## src/rtl/shared_port_scheduler_pkg.sv

```systemverilog
// rtl/shared_port_scheduler_pkg.sv - shared types and helpers for the shared port scheduler
package shared_port_scheduler_pkg;

  typedef enum logic {
    IDLE  = 1'b0,
    OWNED = 1'b1
  } sched_state_e;

  localparam int TIMEOUT_CNT_WIDTH = 16;

  function automatic int clog2(input int value);
    int result;
    result = 0;
    for (int i = 0; i < 32; i++) begin
      if ((1 << i) < value) result = i + 1;
    end
    return result;
  endfunction

endpackage

```

## src/rtl/shared_port_scheduler_rotating_priority_select.sv

```systemverilog
// rtl/shared_port_scheduler_rotating_priority_select.sv - combinational rotating-priority winner select
// Search starts just above the pointer, wraps to bit 0, and reaches the pointer position last.
module rotating_priority_select
  import shared_port_scheduler_pkg::*;
#(
  parameter int WORD_WIDTH  = 4,
  parameter int INDEX_WIDTH = clog2(WORD_WIDTH)
) (
  input  logic [WORD_WIDTH-1:0]  req_valid,
  input  logic [INDEX_WIDTH-1:0] pointer,
  output logic [WORD_WIDTH-1:0]  winner,
  output logic [INDEX_WIDTH-1:0] winner_index,
  output logic                   any_valid
);

  logic [WORD_WIDTH-1:0] upper;
  logic [WORD_WIDTH-1:0] search;

  always_comb begin
    upper = '0;
    for (int i = 0; i < WORD_WIDTH; i++) begin
      upper[i] = req_valid[i] && (i > int'(pointer));
    end
    // Nothing above the pointer: the lowest set bit of the full vector is the wrapped winner.
    search    = (|upper) ? upper : req_valid;
    any_valid = |req_valid;
    winner_index = '0;
    for (int i = WORD_WIDTH - 1; i >= 0; i--) begin
      if (search[i]) winner_index = INDEX_WIDTH'(i);
    end
    winner = any_valid ? (WORD_WIDTH'(1) << winner_index) : '0;
  end

endmodule

```

## src/rtl/shared_port_scheduler.sv

```systemverilog
// rtl/shared_port_scheduler.sv - round-robin, transaction-locked owner of one shared port
// Optional stall timeout compiled in with SHARED_PORT_SCHEDULER_TIMEOUT_EN.
module shared_port_scheduler
  import shared_port_scheduler_pkg::*;
#(
  parameter  int WORD_WIDTH     = 4,
  parameter  int TIMEOUT_CYCLES = 16,
  localparam int INDEX_WIDTH    = clog2(WORD_WIDTH)
) (
  input  logic                   clock,
  input  logic                   clear,
  input  logic [WORD_WIDTH-1:0]  req_valid,
  input  logic [WORD_WIDTH-1:0]  req_last,
  output logic [WORD_WIDTH-1:0]  req_ready,
  input  logic                   port_ready,
  output logic                   port_valid,
  output logic [WORD_WIDTH-1:0]  grant,
  output logic [INDEX_WIDTH-1:0] grant_index,
  output logic                   busy,
  output logic                   timeout
);

  sched_state_e           state_q, state_d;
  logic [WORD_WIDTH-1:0]  grant_q, grant_d;
  logic [INDEX_WIDTH-1:0] grant_index_q, grant_index_d;
  logic [INDEX_WIDTH-1:0] pointer_q, pointer_d;
  logic                   busy_q, busy_d;

  logic [WORD_WIDTH-1:0]  winner;
  logic [INDEX_WIDTH-1:0] winner_index;
  logic                   any_valid;
  logic                   owner_valid;
  logic                   owner_last;
  logic                   transfer;
  logic                   expire;

  rotating_priority_select #(
    .WORD_WIDTH (WORD_WIDTH),
    .INDEX_WIDTH(INDEX_WIDTH)
  ) u_select (
    .req_valid   (req_valid),
    .pointer     (pointer_q),
    .winner      (winner),
    .winner_index(winner_index),
    .any_valid   (any_valid)
  );

  assign owner_valid = |(req_valid & grant_q);
  assign owner_last  = |(req_valid & req_last & grant_q);
  assign transfer    = (state_q == OWNED) && owner_valid && port_ready;

  assign port_valid  = (state_q == OWNED) && owner_valid;
  assign req_ready   = ((state_q == OWNED) && port_ready) ? grant_q : '0;
  assign grant       = grant_q;
  assign grant_index = grant_index_q;
  assign busy        = busy_q;

`ifdef SHARED_PORT_SCHEDULER_TIMEOUT_EN
  localparam logic [TIMEOUT_CNT_WIDTH-1:0] TIMEOUT_LIMIT = TIMEOUT_CNT_WIDTH'(TIMEOUT_CYCLES);

  logic [TIMEOUT_CNT_WIDTH-1:0] stall_cnt_q, stall_cnt_d;

  always_comb begin
    stall_cnt_d = '0;
    expire      = 1'b0;
    if ((state_q == OWNED) && !transfer) begin
      stall_cnt_d = stall_cnt_q + 1'b1;
      expire      = (stall_cnt_d == TIMEOUT_LIMIT) && !clear;
    end
  end

  always_ff @(posedge clock) begin
    if (clear) stall_cnt_q <= '0;
    else       stall_cnt_q <= stall_cnt_d;
  end

  assign timeout = expire;
`else
  localparam int UNUSED_TIMEOUT_CYCLES = TIMEOUT_CYCLES;

  assign expire  = 1'b0;
  assign timeout = 1'b0;
`endif

  always_comb begin
    state_d       = state_q;
    grant_d       = grant_q;
    grant_index_d = grant_index_q;
    pointer_d     = pointer_q;
    busy_d        = busy_q;
    case (state_q)
      IDLE: begin
        if (any_valid) begin
          grant_d       = winner;
          grant_index_d = winner_index;
          pointer_d     = winner_index;
          state_d       = OWNED;
          busy_d        = 1'b1;
        end
      end
      OWNED: begin
        // A transfer on the expiry cycle suppresses expire, so only a last beat releases then.
        if ((transfer && owner_last) || expire) begin
          grant_d = '0;
          state_d = IDLE;
          busy_d  = 1'b0;
        end
      end
    endcase
  end

  always_ff @(posedge clock) begin
    if (clear) begin
      state_q       <= IDLE;
      grant_q       <= '0;
      grant_index_q <= '0;
      pointer_q     <= INDEX_WIDTH'(WORD_WIDTH - 1);
      busy_q        <= 1'b0;
    end else begin
      state_q       <= state_d;
      grant_q       <= grant_d;
      grant_index_q <= grant_index_d;
      pointer_q     <= pointer_d;
      busy_q        <= busy_d;
    end
  end

endmodule

```

## config.mk

```make
export PLATFORM = ihp-sg13g2
export DESIGN_NAME = shared_port_scheduler
export DESIGN_NICKNAME = d
export VERILOG_FILES = /design/src/rtl/shared_port_scheduler_pkg.sv /design/src/rtl/shared_port_scheduler_rotating_priority_select.sv /design/src/rtl/shared_port_scheduler.sv
export SDC_FILE = /design/constraint.sdc
export NUM_CORES = 1
export LEC_CHECK = 0
export BUFFER_PORTS_ARGS = -buffer_cell sg13g2_buf_2
export CELL_PAD_IN_SITES_DETAIL_PLACEMENT = 1
export CELL_PAD_IN_SITES_GLOBAL_PLACEMENT = 2
export CORE_MARGIN = 22
export CORE_UTILIZATION = 38
export CTS_BUF_LIST = sg13g2_buf_16
export DETAILED_ROUTE_END_ITERATION = 8
export PLACE_DENSITY = 0.95
export SYNTH_ARGS = -nofsm -noshare
export SYNTH_HDL_FRONTEND = slang
export SYNTH_HIERARCHICAL = 1
export SYNTH_SLANG_ARGS = --single-unit
```

## constraint.sdc

```tcl
create_clock -name clock -period 1.8 [get_ports clock]
set_clock_uncertainty 0.15 [all_clocks]
set_input_delay 0.36 -clock clock [delete_from_list [all_inputs] [get_ports clock]]
set_output_delay 0.36 -clock clock [all_outputs]
set_load 0.005 [all_outputs]
```

==> results of run 1 <==
==> cells in the mapped netlist <==
| cell type | number |
|---|---|
| a221oi_1 | 1 |
| nor2b_1 | 1 |
| nor4_1 | 2 |
| nand2b_2 | 1 |
| nand3b_1 | 6 |
| a21oi_2 | 20 |
| buf_1 | 61 |
| tiehi | 1 |
| nand4_1 | 2 |
| a21oi_1 | 17 |
| o21ai_1 | 8 |
| nor2_1 | 6 |
| tielo | 2 |
| or2_1 | 1 |
| buf_4 | 2 |
| nor4_2 | 6 |
| buf_2 | 4 |
| dfrbpq_1 | 40 |
| a22oi_1 | 3 |
| and3_1 | 2 |
| nand2_1 | 52 |
| nand2_2 | 24 |
| a21o_1 | 1 |
| nand2b_1 | 1 |
| buf_8 | 5 |
| or4_1 | 1 |
| inv_1 | 4 |
| buf_16 | 2 |
| nor3_2 | 3 |
| and2_1 | 5 |
| nand3_1 | 6 |
| and2_2 | 1 |
| nor2b_2 | 1 |
==> power breakdown <==
| group | switching [uW] | total [uW] | internal, uW |
|---|---|---|---|
| registers | 31.4 | 1290 | 1260 |
| logic | 120 | 204 | 84.1 |
| clock network | 287 | 1010 | 725 |
| total | 438 | 2510 | 2070 |
==> per-layer routing <==
metal	track usage [%]	vias to the layer above
Metal2	14.2	779
Metal3	7.87	10
Metal1	-	1019
Metal4	0	0
Metal5	0	-
==> cell type report <==
class | count | area, um^2
multi-input combinational | 171 | 1760
timing repair buffer | 72 | 642
clock buffer | 9 | 408
fill | 819 | 6170
sequential | 40 | 1960
tie | 71 | 515
inverter | 4 | 21.8
==> flip-flops by register name, indices dropped and copies added, names as in the netlist <==
signal       cells
busy             1
grant            4
grant_index     32
state_q          1
pointer_q        2
==> worst max-delay path: stages, from the launching register on <==
cell	delay [ps]
dfrbpq_1	200
nor4_2	200
nand2_2	100
nor4_2	210
nand4_1	230
a221oi_1	190
nand2_1	80
o21ai_1	50
==> cells by family after synthesis <==
family | count (synthesis) | share of synthesized area, %
other | 3 | 0.486
flip-flops | 40 | 43.7
AND/OR/NAND/NOR | 121 | 26.5
buffers and inverters | 78 | 16.5
AO/OA/AOI/OAI | 50 | 12.9
==> stage by stage <==
stage,util [%],cells,setup WS (ps)
global route,46.3,367,141
CTS,46.3,367,267
global placement,42.7,358,207
detailed placement,42.7,358,170
floorplan,-,360,517
finish,46.3,367,261
==> path summary, 6_finish.rpt <==
kind                                     start                          end  slack [ps]  depth (start not counted)
setup reg to reg  grant_index[16]$_SDFFE_PP0P_        grant[2]$_SDFFE_PP0P_         260                          7
hold / removal     grant_index[1]$_SDFFE_PP0P_  grant_index[1]$_SDFFE_PP0P_         150                          2
setup / recovery  grant_index[16]$_SDFFE_PP0P_        grant[2]$_SDFFE_PP0P_         260                          7
hold reg to reg    grant_index[1]$_SDFFE_PP0P_  grant_index[1]$_SDFFE_PP0P_         150                          2
==> run_results.csv, run 1 <==
group,metric,value,unit
clock_tree,clkTransAtPathRegs,20,ps
synth,netlist_instances,292,
clock_tree,cts_resized,0,
timing,period_needed,1540,ps
timing,holdWs,153,ps
layout,final_cell_area,0.00531,mm^2
power,powerDensity,472,mW/mm^2
route,dr_wl_metal3,3.58,mm
clock_tree,cts_root_buf,"buf_16",
clock_tree,htreeDepth,3,
route,drtIter0Drc,59,
floorplan,dieArea,0.0233,mm^2
global_routing,grt_pass1_vias,2046,
layout,antenna_cells,0,
placement,port-buffer-count,52,
timing,min_period_over_period,85.5,%
global_routing,grt_max_degree,9,
worst_setup_path,critPathKind,"reg2reg",
floorplan,io_pins,54,
synth,synth_seq_area_share,43.7,%
clock_tree,post-cts-setup-buffer-count,0,
layout,layout.cells.most_common,"buf_2",
worst_setup_path,worstPathMaxFanout,3,
clock_tree,cts_tree,"done",
placement,dp_hpwl,7.02,mm
floorplan,rows,28,
synth,synth_cell_type_count,33,
clock_tree,cts.sinks,40,
route,metal4_length,55,um
timing,maxSlewViolCount,0,
worst_setup_path,end_kind,"flip-flop",
hold_path,hold_path.class,"reg2reg",
layout,area_delta_synth_final,18.5,%
route,top_layer,"Metal4",
power,peakVddDrop,3.55,mV
job,drv_cap,0,
global_routing,grt_pass1_wl,13.8,mm
synth,yosysWarningCount,4,
worst_setup_path,cp-start-kind,"flip-flop",
worst_setup_path,required,1680,ps
floorplan,coreArea,0.0115,mm^2
floorplan,start_util,39.0,%
clock_tree,clock_tree.buffer_depth,2,
route,drtAntennaViolNets,0,
layout,drive_gt1_share,32.7,%
clock_tree,cts_hold_buf,0,
timing,max_freq,0.650,GHz
timing,maxSlewHeadroom,91.7,%
floorplan,die_width,153,um
route,num_vias,1808,
clock_tree,clock_latency,160,ps
timing,finalSetupTns,0,ps
floorplan,num_tap_cells,0,
run_status,status,"completed",
timing,rsz0062_at_grt,"false",
floorplan,dieHeight,153,um
synth,synth_area_leader_cell,"dfrbpq_1",
layout,finalNetCount,380,
timing,final_hold_viol_count,0,
placement,placed_area,0.00490,mm^2
global_routing,antenna_found_initial,0,
power,p_total,2510,uW
synth,synth_seq_cells,40,
route,post-route-drc-count,0,
worst_setup_path,cp.arrival,1420,ps
timing,drv_fanout,0,
power,leakage,0.379,uW
synth,synth_top_area_share,43.7,%
route,wl_per_cell,23.9,um
global_routing,grt_remaining_overflow,0,
route,drt-total-wl,8.75,mm
layout,mostFrequentLayoutCells,"buf_2 (53), nand2_1 (52), dfrbpq_1 (40), tiehi (40), tielo (31)",
timing,setup_viol,0,
clock_tree,cts_buffers,9,
route,drtPass1Iterations,4,
global_routing,grt.total_usage,5.32,%
route,wl_metal2,5.12,mm
synth,synth.area.top_cells,"dfrbpq_1 (44%), buf_1 (9.9%), nand2_1 (8.4%)",
timing,worstMarginPinSlew,207,ps
synth,netlist_area,0.00448,mm^2
route,routed_via_density,4.93,
synth,avgSynthCellArea,15.4,um^2
placement,place.gp.congestion,0.556,
(Power assumes the default switching activity.)
==> inputs of run 2 (changes only) <==
PLACE_DENSITY = not set   (was 0.95)
PLACE_DENSITY_LB_ADDON = 0.1   (was not set)
SLEW_MARGIN = 20   (was not set)
==> run_results.csv, run 2 (synthesized netlist as in run 1, its figures left out) <==
group,metric,value,unit
timing,maxSlewViolCount,0,
timing,worstMarginPinSlew,248,ps
worst_setup_path,path_buf_inv,0,
clock_tree,clkTransAtPathRegs,20,ps
route,drt-total-wl,8.55,mm
global_routing,antenna_found_initial,0,
layout,largest_register_ff_count,32,
global_routing,grt.total_usage,5.25,%
timing,holdWs,145,ps
worst_setup_path,required,1680,ps
power,powerDensity,474,mW/mm^2
placement,dp_hpwl,6.84,mm
clock_tree,cts_hold_buf,0,
worst_setup_path,cp-start-kind,"flip-flop",
floorplan,die_width,153,um
hold_path,hold_path.class,"reg2reg",
clock_tree,post-cts-setup-buffer-count,0,
timing,period_needed,1550,ps
floorplan,rows,28,
layout,area_delta_synth_final,17.6,%
timing,drv_fanout,0,
placement,dp_cells,356,
floorplan,start_util,39.0,%
worst_setup_path,cpMaxStageDelayCell,"nand4_1",
layout,finalNetCount,378,
worst_setup_path,cp_cell_sequence,"nor4_2, nand2_2, nor4_2, nand4_1, a221oi_1, nand2_1, o21ai_1",
floorplan,io_pins,54,
global_routing,grt_remaining_overflow,0,
hold_path,holdPathStages,2,
job,drv_cap,0,
worst_setup_path,r2r.worst_path.cells,7,
route,drtIter0Drc,45,
layout,mostFrequentLayoutCells,"nand2_1 (52), buf_2 (52), dfrbpq_1 (40), tiehi (40), tielo (31)",
clock_tree,cts_resized,0,
route,routed_via_density,4.93,
power,leakage,0.383,uW
global_routing,grt_pass1_wl,13.5,mm
floorplan,dieHeight,153,um
route,post-route-drc-count,0,
worst_setup_path,worstPathMaxFanout,3,
global_routing,grt_max_degree,9,
worst_setup_path,worst-path-stages,7,
timing,max_freq,0.647,GHz
global_routing,grt_pass1_vias,2026,
timing,maxSlewHeadroom,90.1,%
route,drtPass1Iterations,4,
power,peakVddDrop,6.77,mV
clock_tree,cts_tree,"done",
floorplan,num_tap_cells,0,
clock_tree,clock_latency,160,ps
worst_setup_path,cp.arrival,1430,ps
worst_setup_path,critPathKind,"reg2reg",
route,drtAntennaViolNets,0,
worst_setup_path,cp_slowest_stage_delay,220,ps
placement,place.gp.congestion,0.545,
route,num_vias,1798,
timing,setup_viol,0,
clock_tree,cts_buffers,9,
timing,min_period_over_period,85.9,%
floorplan,coreArea,0.0115,mm^2
worst_setup_path,critical_path.top_delay_family,"simple AND/OR/NAND/NOR gates",
route,wl_per_cell,23.4,um
clock_tree,clock_tree.buffer_depth,2,
timing,final_hold_viol_count,0,
placement,port-buffer-count,52,
placement,placed_area,0.00486,mm^2
worst_setup_path,crit_path_frequent_cell,"nor4_2",
timing,finalSetupTns,0,ps
clock_tree,cts.sinks,40,
layout,final_cell_area,0.00527,mm^2
worst_setup_path,end_kind,"flip-flop",
layout,fin_cells,365,
clock_tree,htreeDepth,3,
timing,rsz0062_at_grt,"false",
layout,drive_gt1_share,32.1,%
layout,fin_util,45.9,%
layout,antenna_cells,0,
clock_tree,cts_root_buf,"buf_16",
floorplan,dieArea,0.0233,mm^2
run_status,status,"completed",
-- run 2: final cells by class --
type	instances	area (um^2)
timing repair buffer	70	602
tie	71	515
inverter	4	21.8
fill	810	6210
multi-input combinational	171	1760
sequential	40	1960
clock buffer	9	408
-- run 2: per-layer routing --
layer,wire [um],track usage (%),vias to the layer above
Metal1,-,-,1013
Metal2,4710,13.1,780
Metal3,3810,8.44,5
Metal4,25,0,0
Metal5,0,0,-
-- run 2: worst paths after layout --
kind                            slack (ps)                   startpoint                          end
worst max register to register         250  grant_index[2]$_SDFFE_PP0P_        grant[2]$_SDFFE_PP0P_
worst min-delay path                   150  grant_index[1]$_SDFFE_PP0P_  grant_index[1]$_SDFFE_PP0P_
worst max-delay path                   250  grant_index[2]$_SDFFE_PP0P_        grant[2]$_SDFFE_PP0P_
worst min register to register         150  grant_index[1]$_SDFFE_PP0P_  grant_index[1]$_SDFFE_PP0P_
-- run 2: worst min-delay path: stages (launching register included) --
cell      delay [ps]
dfrbpq_1         180
nand2_2           30
a21oi_2           50
-- run 2: where the power goes --
group | internal (uW) | switching [uW] | total, uW
Combinational | 79.8 | 117 | 197
Clock | 725 | 284 | 1010
Sequential | 1260 | 31.0 | 1290
-- run 2: per-stage QoR --
stage	setup WS [ps]	total power (uW)
after floorplan	517	1470
after global placement	114	1500
after detailed placement	141	1500
after CTS	241	2520
after global routing	114	2590
final	254	2500
==> inputs of run 3 (changes only) <==
CORE_UTILIZATION = 34   (was 38)
clock period = 1.34 ns   (was 1.8 ns; I/O delays follow)
==> run_results.csv, run 3 (synthesized netlist as in run 1, its figures left out) <==
group,metric,value,unit
layout,mostFrequentLayoutCells,"buf_1 (58), buf_2 (53), nand2_1 (49)",
power,internal_power,2820,uW
timing,max_freq,0.730,GHz
route,routed_via_density,4.72,
placement,dp_slack,-88.3,ps
layout,fin_util,44.6,%
floorplan,coreArea,0.0130,mm^2
clock_tree,cts_buffers,9,
floorplan,io_pins,54,
worst_setup_path,worstPathMaxFanout,3,
timing,maxSlewHeadroom,92.1,%
clock_tree,cts_tree,"done",
global_routing,grt_max_degree,9,
power,powerDensity,594,mW/mm^2
timing,period_needed,1370,ps
clock_tree,clkTransAtPathRegs,20,ps
power,power_switching_share,18.0,%
clock_tree,clock_latency,160,ps
layout,fin_cells,414,
timing,holdWs,157,ps
global_routing,grt.total_usage,5.14,%
run_status,violations,"negative setup slack",
placement,dp_hpwl,7.52,mm
power,peakVddDrop,9.06,mV
worst_setup_path,cp-start-kind,"flip-flop",
route,drt-total-wl,9.36,mm
floorplan,start_util,34.5,%
worst_setup_path,end_kind,"flip-flop",
clock_tree,htreeDepth,3,
power,p_switching,620,uW
power,seqPwrFrac,50.1,%
layout,finalNetCount,427,
timing,setup_viol,3,
hold_path,holdPathStages,2,
worst_setup_path,required,1220,ps
layout,layout.cells.most_common,"buf_1",
floorplan,rows,30,
worst_setup_path,critPathKind,"reg2reg",
global_routing,busiest_layer,"Metal2",
global_routing,grt_pass1_wl,14.6,mm
global_routing,grt_pass1_vias,2172,
route,drtIter0Drc,42,
layout,area_delta_synth_final,29.4,%
clock_tree,cts.sinks,40,
route,num_vias,1954,
power,leakage,0.447,uW
clock_tree,clock_tree.buffer_depth,2,
layout,largest_register_ff_count,32,
placement,place.gp.congestion,0.520,
global_routing,grt_util_metal2,13.8,%
timing,worstMarginPinSlew,198,ps
timing,final_hold_viol_count,0,
route,drtAntennaViolNets,0,
timing,maxSlewViolCount,0,
global_routing,antenna_found_initial,0,
global_routing,metal3_usage,7.53,%
layout,antenna_cells,0,
layout,drive_gt1_share,32.4,%
power,power_frac_comb,10.0,%
global_routing,grt_remaining_overflow,0,
run_status,status,"complete, but fails checks",
worst_setup_path,cp.arrival,1250,ps
placement,dp_cells,403,
timing,min_period_over_period,102,%
timing,drv_fanout,0,
floorplan,die_width,159,um
power,pwr-share-clk,40.0,%
global_routing,grtUsagemetal4,0,%
clock_tree,cts_root_buf,"buf_16",
placement,port-buffer-count,52,
timing,fin_ws,-30.5,ps
worst_setup_path,r2r.worst_path.cells,7,
floorplan,num_tap_cells,0,
job,drv_cap,0,
route,post-route-drc-count,0,
timing,rsz0062_at_grt,"true",
floorplan,dieArea,0.0252,mm^2
layout,final_cell_area,0.00580,mm^2
route,drtPass1Iterations,4,
route,wl_per_cell,22.6,um
placement,placed_area,0.00534,mm^2
floorplan,dieHeight,159,um
layout,fill_cells,932,
hold_path,hold_path.class,"reg2reg",
## run 3: cell count changes in the layout (fill, tap and decap cells not counted), sizes merged
| cell | delta |
|---|---|
| buf | +49 |
## run 3: critical path, cell delays in order (launching register included)
cell      delay [ps]
dfrbpq_2         180
nor4_2           160
nand2_2          100
or4_1            240
a21o_1           150
a221oi_1         150
nand2_1           70
o21ai_1           40
## run 3: area by class of cell
class                      count  area, um^2  area share, %
sequential                    40        1960           33.8
multi-input combinational    171        1800           31.1
clock buffer                   9         408           7.04
inverter                       4        21.8          0.375
tie                           71         515           8.88
timing repair buffer         119        1090           18.8
## run 3: final timing paths
kind	startpoint	end	slack [ps]
worst max register to register	grant_index[3]$_SDFFE_PP0P_	grant[2]$_SDFFE_PP0P_	-30
worst min-delay path	grant_index[1]$_SDFFE_PP0P_	grant_index[1]$_SDFFE_PP0P_	160
worst min register to register	grant_index[1]$_SDFFE_PP0P_	grant_index[1]$_SDFFE_PP0P_	160
worst max-delay path	grant_index[3]$_SDFFE_PP0P_	grant[2]$_SDFFE_PP0P_	-30
## run 3: power by group through the flow
stage	sequential [uW]	clock [uW]	combinational, uW
after floorplan	1730	0	237
after global placement	1730	0	340
after detailed placement	1730	0	342
after CTS	1730	1400	348
after global routing	1730	1450	387
final	1720	1380	343
## run 3: repair_timing
action | in CTS | in global routing
pin swaps | 11 | 3
endpoints found under the hold margin | 0 | 0
hold buffers | 0 | 0
gates resized for setup | 6 | 2
endpoints found under the setup margin | 7 | 8
setup buffers | 1 | 1
cloned | 0 | 0
## run 3: layer usage
layer   vias to the layer above  routed length, um
Metal1                     1107                  -
Metal2                      845               5550
Metal3                        2               3800
Metal4                        0                  5
Metal5                        -                  0
## run 3: stage by stage
step,setup TNS (ps),total power [uW]
2_1_floorplan,0,1970
3_3_place_gp,-410,2070
3_5_place_dp,-1060,2080
4_1_cts,-108,3480
5_1_grt,-735,3570
6_report,-60.7,3440
